**src/rtl/bloco_defuzzificador.sv**
```systemverilog
// Interval type-2 output stage: Nie-Tan type reduction plus centroid defuzzification.
// A serial 3-term multiply-accumulate feeds an 8-step restoring divider; fixed 12-cycle latency.
module bloco_defuzzificador #(
  parameter logic [7:0] C1      = 8'd32,
  parameter logic [7:0] C2      = 8'd128,
  parameter logic [7:0] C3      = 8'd223,
  parameter logic [7:0] DEFAULT = 8'd128
) (
  input  logic       clk,
  input  logic       RESET,
  input  logic       EN_SCLK,
  input  logic       start,
  input  logic [7:0] f1_UP,
  input  logic [7:0] f1_LOW,
  input  logic [7:0] f2_UP,
  input  logic [7:0] f2_LOW,
  input  logic [7:0] f3_UP,
  input  logic [7:0] f3_LOW,
  output logic       busy,
  output logic       done,
  output logic       erro_zero,
  output logic [7:0] saida_crisp
);

  typedef enum logic [1:0] {S_IDLE, S_ACC, S_DIV, S_DONE} state_t;

  state_t          r_state;
  logic [2:0][7:0] r_low;
  logic [2:0][7:0] r_up;
  logic [18:0]     r_num;
  logic [10:0]     r_den;
  logic [10:0]     r_rem;
  logic [7:0]      r_quo;
  logic [2:0]      r_cnt;

  logic [7:0]  w_low;
  logic [7:0]  w_up;
  logic [7:0]  w_c;
  logic [8:0]  w_sum;
  logic [16:0] w_prod;
  logic [10:0] w_rem_cur;
  logic [11:0] w_trial;
  logic        w_ge;
  logic [10:0] w_diff;

  // r_cnt is the term index during ACC and the quotient bit index during DIV
  always_comb begin
    w_low = '0;
    w_up  = '0;
    w_c   = '0;
    case (r_cnt)
      3'd0:    begin w_low = r_low[0]; w_up = r_up[0]; w_c = C1; end
      3'd1:    begin w_low = r_low[1]; w_up = r_up[1]; w_c = C2; end
      3'd2:    begin w_low = r_low[2]; w_up = r_up[2]; w_c = C3; end
      default: begin w_low = '0; w_up = '0; w_c = '0; end
    endcase
  end

  assign w_sum  = {1'b0, w_low} + {1'b0, w_up};
  assign w_prod = {9'd0, w_c} * {8'd0, w_sum};

  // First DIV step seeds the remainder from the top of num; it is already below den.
  assign w_rem_cur = (r_cnt == 3'd7) ? r_num[18:8] : r_rem;
  assign w_trial   = {w_rem_cur, r_num[r_cnt]};
  assign w_ge      = (w_trial >= {1'b0, r_den});
  // True difference is below den, so the 11-bit wrap is exact
  assign w_diff    = w_trial[10:0] - r_den;

  always_ff @(posedge clk or negedge RESET) begin
    if (!RESET) begin
      r_state     <= S_IDLE;
      r_low       <= '0;
      r_up        <= '0;
      r_num       <= '0;
      r_den       <= '0;
      r_rem       <= '0;
      r_quo       <= '0;
      r_cnt       <= '0;
      busy        <= 1'b0;
      done        <= 1'b0;
      erro_zero   <= 1'b0;
      saida_crisp <= 8'd0;
    end else if (EN_SCLK) begin
      done <= 1'b0;
      case (r_state)
        S_IDLE: begin
          if (start) begin
            r_low   <= {f3_LOW, f2_LOW, f1_LOW};
            r_up    <= {f3_UP, f2_UP, f1_UP};
            r_num   <= '0;
            r_den   <= '0;
            r_cnt   <= 3'd0;
            busy    <= 1'b1;
            r_state <= S_ACC;
          end
        end
        S_ACC: begin
          r_den <= r_den + {2'b00, w_sum};
          r_num <= r_num + {2'b00, w_prod};
          if (r_cnt == 3'd2) begin
            r_cnt   <= 3'd7;
            r_state <= S_DIV;
          end else begin
            r_cnt <= r_cnt + 3'd1;
          end
        end
        S_DIV: begin
          // Zero denominator still spends the full 8 cycles to keep latency fixed
          if (r_den != 11'd0) begin
            r_rem <= w_ge ? w_diff : w_trial[10:0];
            r_quo <= {r_quo[6:0], w_ge};
          end
          if (r_cnt == 3'd0) r_state <= S_DONE;
          else               r_cnt   <= r_cnt - 3'd1;
        end
        S_DONE: begin
          saida_crisp <= (r_den == 11'd0) ? DEFAULT : r_quo;
          erro_zero   <= (r_den == 11'd0);
          done        <= 1'b1;
          busy        <= 1'b0;
          r_state     <= S_IDLE;
        end
        default: begin
          busy    <= 1'b0;
          r_state <= S_IDLE;
        end
      endcase
    end
  end

endmodule

```
**config.mk**
```make
export PLATFORM = asap7
export DESIGN_NAME = bloco_defuzzificador
export DESIGN_NICKNAME = d
export VERILOG_FILES = /design/src/rtl/bloco_defuzzificador.sv
export SDC_FILE = /design/constraint.sdc
export NUM_CORES = 1
export LEC_CHECK = 0
export ABC_AREA = 1
export BUFFER_PORTS_ARGS = -buffer_cell BUFx2_ASAP7_75t_R
export CAP_MARGIN = 0
export CORE_AREA = 1 1 16.5 16.7
export CORNER = BC
export CTS_CLUSTER_DIAMETER = 50
export DETAILED_ROUTE_END_ITERATION = 8
export DIE_AREA = 0 0 17.5 17.7
export PLACE_DENSITY = 0.8
export SKIP_LAST_GASP = 1
export SYNTH_ARGS = -nofsm -noshare
export SYNTH_HDL_FRONTEND = slang
export SYNTH_SLANG_ARGS = --single-unit
```
**constraint.sdc**
```tcl
# times in ps, capacitances in fF
create_clock -name clk -period 940 [get_ports clk]
set_clock_uncertainty 10 [all_clocks]
set_input_delay 94 -clock clk [delete_from_list [all_inputs] [get_ports clk]]
set_output_delay 94 -clock clk [all_outputs]
set_load 10 [all_outputs]
```
==> results of run 1 <==
state kept, by name (all words and copies together), names as in the netlist:
name / count
r_den: 11
saida_crisp: 8
erro_zero: 1
r_low: 24
busy: 1
r_quo: 8
r_up: 24
r_state: 2
r_rem: 11
r_cnt: 3
r_num: 19
done: 1
final cells by class:
cell class                      count  share of cell area [%]
Clock buffer                       20                    2.55
Clock inverter                     12                    1.00
Inverter                          195                    5.50
Multi-Input combinational cell    757                    55.3
Sequential cell                   113                    27.2
Tap cell                          114                    2.11
Tie cell                          113                    3.14
Timing Repair Buffer               67                    3.19
worst min-delay path by stage:
stage / from / endpoint / cells after the start
after floorplan: r_den[8] / r_den[8] / 1
after global placement: erro_zero / erro_zero / 1
after detailed placement: erro_zero / erro_zero / 1
after CTS: erro_zero / erro_zero / 1
after global routing: f1_UP[4] / r_up[4] / 2
final: f1_UP[4] / r_up[4] / 2
logic make-up after synthesis:
logic type | count (synthesis)
adder cells (fa/ha/maj) | 49
AO/OA/AOI/OAI | 272
other | 1
XOR/XNOR | 69
flip-flops | 113
buffers and inverters | 225
AND/OR/NAND/NOR | 367
Yosys cell counts (2+ instances only):
library cell / n / share of area (%)
AND3x1: 13 / 0.81
XOR2x2: 59 / 6.7
AO21x1: 114 / 7.1
NAND3x1: 14 / 1.6
NOR2x2: 3 / 0.31
OA21x2: 27 / 2.0
AO32x1: 12 / 0.99
INVx3: 2 / 0.10
AO22x1: 18 / 1.7
MAJx2: 5 / 0.46
DFFASRHQNx1: 113 / 30
XNOR2x2: 9 / 1.0
OR4x1: 2 / 0.14
AND2x2: 41 / 2.5
BUFx4f: 3 / 0.25
NOR3x1: 42 / 4.8
INVx2: 5 / 0.21
NAND2x1: 82 / 5.1
OR2x2: 7 / 0.43
BUFx2: 21 / 1.1
AO221x1: 13 / 1.3
OAI22x1: 14 / 1.4
OAI21x1: 35 / 2.9
INVx1: 188 / 5.8
NAND2x2: 6 / 0.62
OA211x2: 3 / 0.25
FAx1: 44 / 6.4
AOI21x1: 29 / 2.4
AOI22x1: 5 / 0.52
BUFx6f: 5 / 0.52
NOR2x1: 155 / 9.6
through the flow:
step                      setup slack, ps  area [sq um]
after floorplan                       192           146
after global placement                104           152
after detailed placement             86.9           152
after CTS                            81.5           157
after global routing                 40.5           157
final                                71.3           157
cell usage in the layout (no fill, tap or decap), types with 12 or more instances in the layout:
cell type and instances:
INVx1 188, NOR2x1 155, AO21x1 114, DFFASRHQNx1 113, TIEHIx1 113, NAND2x1 82
BUFx2 62, XOR2x2 59, FAx1 44, NOR3x1 42, AND2x2 41, OAI21x1 35
AOI21x1 29, OA21x2 27, AO22x1 18, BUFx10 16, OAI22x1 14, NAND3x1 14
AO221x1 13, AO32x1 12, AND3x1 12
layer usage:
layer / share of wire (%) / global-route usage (%) / up-vias
M7: 0 / 0 / -
M6: 0 / 0 / 0
M5: 1.6 / 1.87 / 0
M4: 8.1 / 2.61 / 51
M3: 55 / 23.9 / 500
M2: 35 / 24.0 / 5328
M1: - / - / 3654
==> impl_metrics.ini, run 1 <==
[synthesis]
ys_ff_latch = 113
synthAdderAreaFrac_pct = 6.82
ys_warn_count = 1
synth_compound_area_share_pct = 20.8
synth_cells = 1096
synth-main-ff-cell = DFFASRHQNx1
synth_area_per_cell_sq_um = 0.129
synth-xor-area-share_pct = 7.84
postSynth.asyncResetShare_pct = 100
synth-seq-area-share_pct = 30.3
synth_comb_area_leader = simple AND/OR/NAND/NOR gates
yosys.area_share.simple_pct = 26.2
synth_cell_type_count = 38
synth_area_sq_um = 141

[place]
place_hpwl_microns = 2080
io_buffers = 62
placed_cells = 1359
gp_congestion = 0.588

[critical_path]
rrSetupSlack_ps = 71
critPathMaxFanout = 22
reg2reg_depth = 24
crit_top_cell = NOR2x1
endpoint_kind = register
r2r-end = r_num[16]
cp_num_buf_inv = 2
worstPathArrival_ps = 905
start_kind = register
slowest_stage = FAx1
r2r_start = r_cnt[2]
endpoint = r_num[16]
critical_path_class = register to register
required_ps = 976
setup.worst_path.start = r_cnt[2]
worst-path-stages = 24
slowest_delay_ps = 107
path_cells = NAND3x2 > NOR2x1 > NOR3x1 > NOR2x1 > FAx1 > NOR2x1 > INVx1 > NOR2x1 > AO21x1 > AO21x1 > FAx1 > XOR2x2 > FAx1 > INVx1 > FAx1 > NOR2x1 > AO21x1 > AO221x1 > AO221x1 > AO221x1 > AO21x1 > MAJx2 > XOR2x2 > AO22x1
crit_family = adder cells

[cells_and_area]
stdcell_count = 1391
diodes = 0
drive_above_1_share_pct = 21.1
fillers = 1285
area_growth_pct = 11.4
multi_input_comb_area_sq_um = 87.0
register_area_sq_um = 42.8
final_util_pct = 66.2
final_net_count = 1360

[floorplan]
io_pins = 63
core_sq_um = 238
start_util_pct = 59.4
num_rows = 57
die_w_microns = 17.5
dieArea_sq_um = 310
die_h_microns = 17.7

[grt]
grt-ovfl-total = 0
grt_max_degree = 114
grt_usage_pct = 10.8
grt_pass1_wl_microns = 4410
grt_pass1_vias = 9209

[sta]
finalCriticalPeriod_ps = 869
setup_violations = 0
rsz0062_at_grt = false
finalHoldViolations = 0
finalSetupTns_ps = 0
tightest_slew_ps = 330
drv_slew = 23
maxSlewHeadroom_pct = -3.23
period_share_pct = 92.4
fmax_ghz = 1.15
hold_ws_ps = 26.2

[clock_network]
ctsResizeCount = 0
clock_path_buffers = 2
cts_tree = built
clkSlewWorstSetupHoldPaths_ps = 15
cts-htree-levels = 4
hold_buffers = 0
post_cts.repair.setup_buffers = 0
clock-sinks = 113
insertion_delay_ps = 69
cts_root_buf = BUFx4
numCtsBuffers = 17

[route]
wl_microns = 2670
vias_per_cell = 6.85
drtAntennaViolNets = 0
vias = 9533
drt_iter0_drc = 181
m4_length_microns = 216
wl_m2_microns = 945
drc = 0
wl_m3_microns = 1470
drtPass1Iterations = 3
wl_per_cell_microns = 1.92

[outcome]
status = finished, violations left
violations = slew limit

[run]
max-cap-violations = 0

[hold_path]
hold_path_class = primary input to register
Power of run 1 is not shown: default switching activity piles up to over one toggle a cycle in this logic, so the estimate is an artifact.
==> run 2: changes to the inputs <==
--- a/config.mk
+++ b/config.mk
@@ -13,6 +13,7 @@
 export CTS_CLUSTER_DIAMETER = 50
 export DETAILED_ROUTE_END_ITERATION = 8
 export DIE_AREA = 0 0 17.5 17.7
+export GPL_TIMING_DRIVEN = 0
 export PLACE_DENSITY = 0.8
 export SKIP_LAST_GASP = 1
 export SYNTH_ARGS = -nofsm -noshare
==> impl_metrics.ini, run 2 (synthesis gave the netlist of run 1 again) <==
[outcome]
status = finished clean

[clock_network]
hold_buffers = 0
cts-htree-levels = 4
clock_path_buffers = 2
post_cts.repair.setup_buffers = 0
ctsResizeCount = 0
cts_tree = built
insertion_delay_ps = 65
cts_root_buf = BUFx4
numCtsBuffers = 17
clkSlewWorstSetupHoldPaths_ps = 13
clock-sinks = 113

[sta]
drv_slew = 0
setup_violations = 0
period_share_pct = 89.0
finalCriticalPeriod_ps = 836
hold_ws_ps = 24.7
maxSlewHeadroom_pct = 48.5
finalHoldViolations = 0
finalSetupTns_ps = 0
tightest_slew_ps = 165
fmax_ghz = 1.20
rsz0062_at_grt = false

[route]
drtPass1Iterations = 6
drc = 0
vias = 9792
vias_per_cell = 6.91
drtAntennaViolNets = 0
wl_per_cell_microns = 1.96
wl_microns = 2780
drt_iter0_drc = 194

[critical_path]
rrSetupSlack_ps = 104
endpoint_kind = register
r2r-end = r_num[16]
setup.worst_path.start = r_cnt[1]
r2r_start = r_cnt[1]
crit_top_cell = NOR2x1
worstPathArrival_ps = 873
start_kind = register
critical_path_class = register to register
required_ps = 977
slowest_stage = FAx1
slowest_delay_ps = 114
critPathMaxFanout = 10
reg2reg_depth = 27

[place]
io_buffers = 62
gp_congestion = 0.602
place_hpwl_microns = 2210

[run]
max-cap-violations = 0

[cells_and_area]
mostFrequentLayoutCell = INVx1
final_net_count = 1387
largestRegisters = r_low x24, r_up x24, r_num x19
diodes = 0
drive_above_1_share_pct = 22.6
final_cell_mix = 188 x INVx1, 155 x NOR2x1, 114 x AO21x1
area_growth_pct = 14.1

[floorplan]
die_w_microns = 17.5
dieArea_sq_um = 310
start_util_pct = 59.4
io_pins = 63
num_rows = 57
die_h_microns = 17.7
core_sq_um = 238

[grt]
grt_pass1_vias = 9377
grt_pass1_wl_microns = 4560
grt_max_degree = 52
grt-ovfl-total = 0
grt_usage_pct = 11.3

[hold_path]
hold_path_class = primary input to async pin
## run 2: cell types whose count changed in the layout (fill, tap and decap cells not counted), moves of 2 or more
cell          previous run  this run
BUFx12                   2         0
BUFx16f                  0         2
BUFx2                   62        82
BUFx3                    4         2
BUFx4f                   0         3
BUFx6f                   1         5
CKINVDCx6p67             0         5
## run 2: routing by layer
layer	vias to the layer above	part of all wire [%]	wire length [microns]	GRT usage, %
M7	-	0	0	0
M6	0	0	0	0
M5	0	2.5	68	2.43
M4	73	10	282	2.75
M3	595	54	1490	24.5
M2	5416	34	936	25.0
M1	3708	-	-	-
## run 2: area by class of cell
| class | count | area (sq um) |
|---|---|---|
| repair buffers | 64 | 5.18 |
| inverters | 195 | 8.66 |
| fillers | 1193 | 76.5 |
| flip-flops and latches | 113 | 42.8 |
| plain buffers | 30 | 2.70 |
| tie cells | 113 | 4.94 |
| multi-input cells | 757 | 87.0 |
| clock buffers | 17 | 3.37 |
| well taps | 114 | 3.32 |
| clock inverters | 15 | 3.15 |
## run 2: worst max-delay path: cells and delay by family (launching register included)
family	cells	cell delay [ps]
buf+inv	5	114
fa+ha+maj	5	266
flops	1	41
simple gates	7	135
xor+xnor	2	61
compound gates	8	185
## run 2: how the worst max path moves through the flow
| stage | endpoint | slack, ps | depth (start not counted) |
|---|---|---|---|
| final | r_num[16] | 104 | 27 |
| after global routing | r_num[16] | 73 | 27 |
| after floorplan | r_num[16] | 192 | 26 |
| after CTS | r_num[16] | 106 | 27 |
| after detailed placement | r_num[16] | 113 | 27 |
| after global placement | r_num[16] | 117 | 27 |
## run 2: per-stage QoR
stage               util (%)  setup slack [ps]  std cells  cell area, sq um
floorplan                  -               192       1208               146
global placement        64.8               117       1384               154
detailed placement      65.1               113       1386               155
CTS                     67.8               106       1418               161
global route            67.8              73.2       1418               161
finish                  67.8               104       1418               161
Power of run 2 is left out for the same reason.
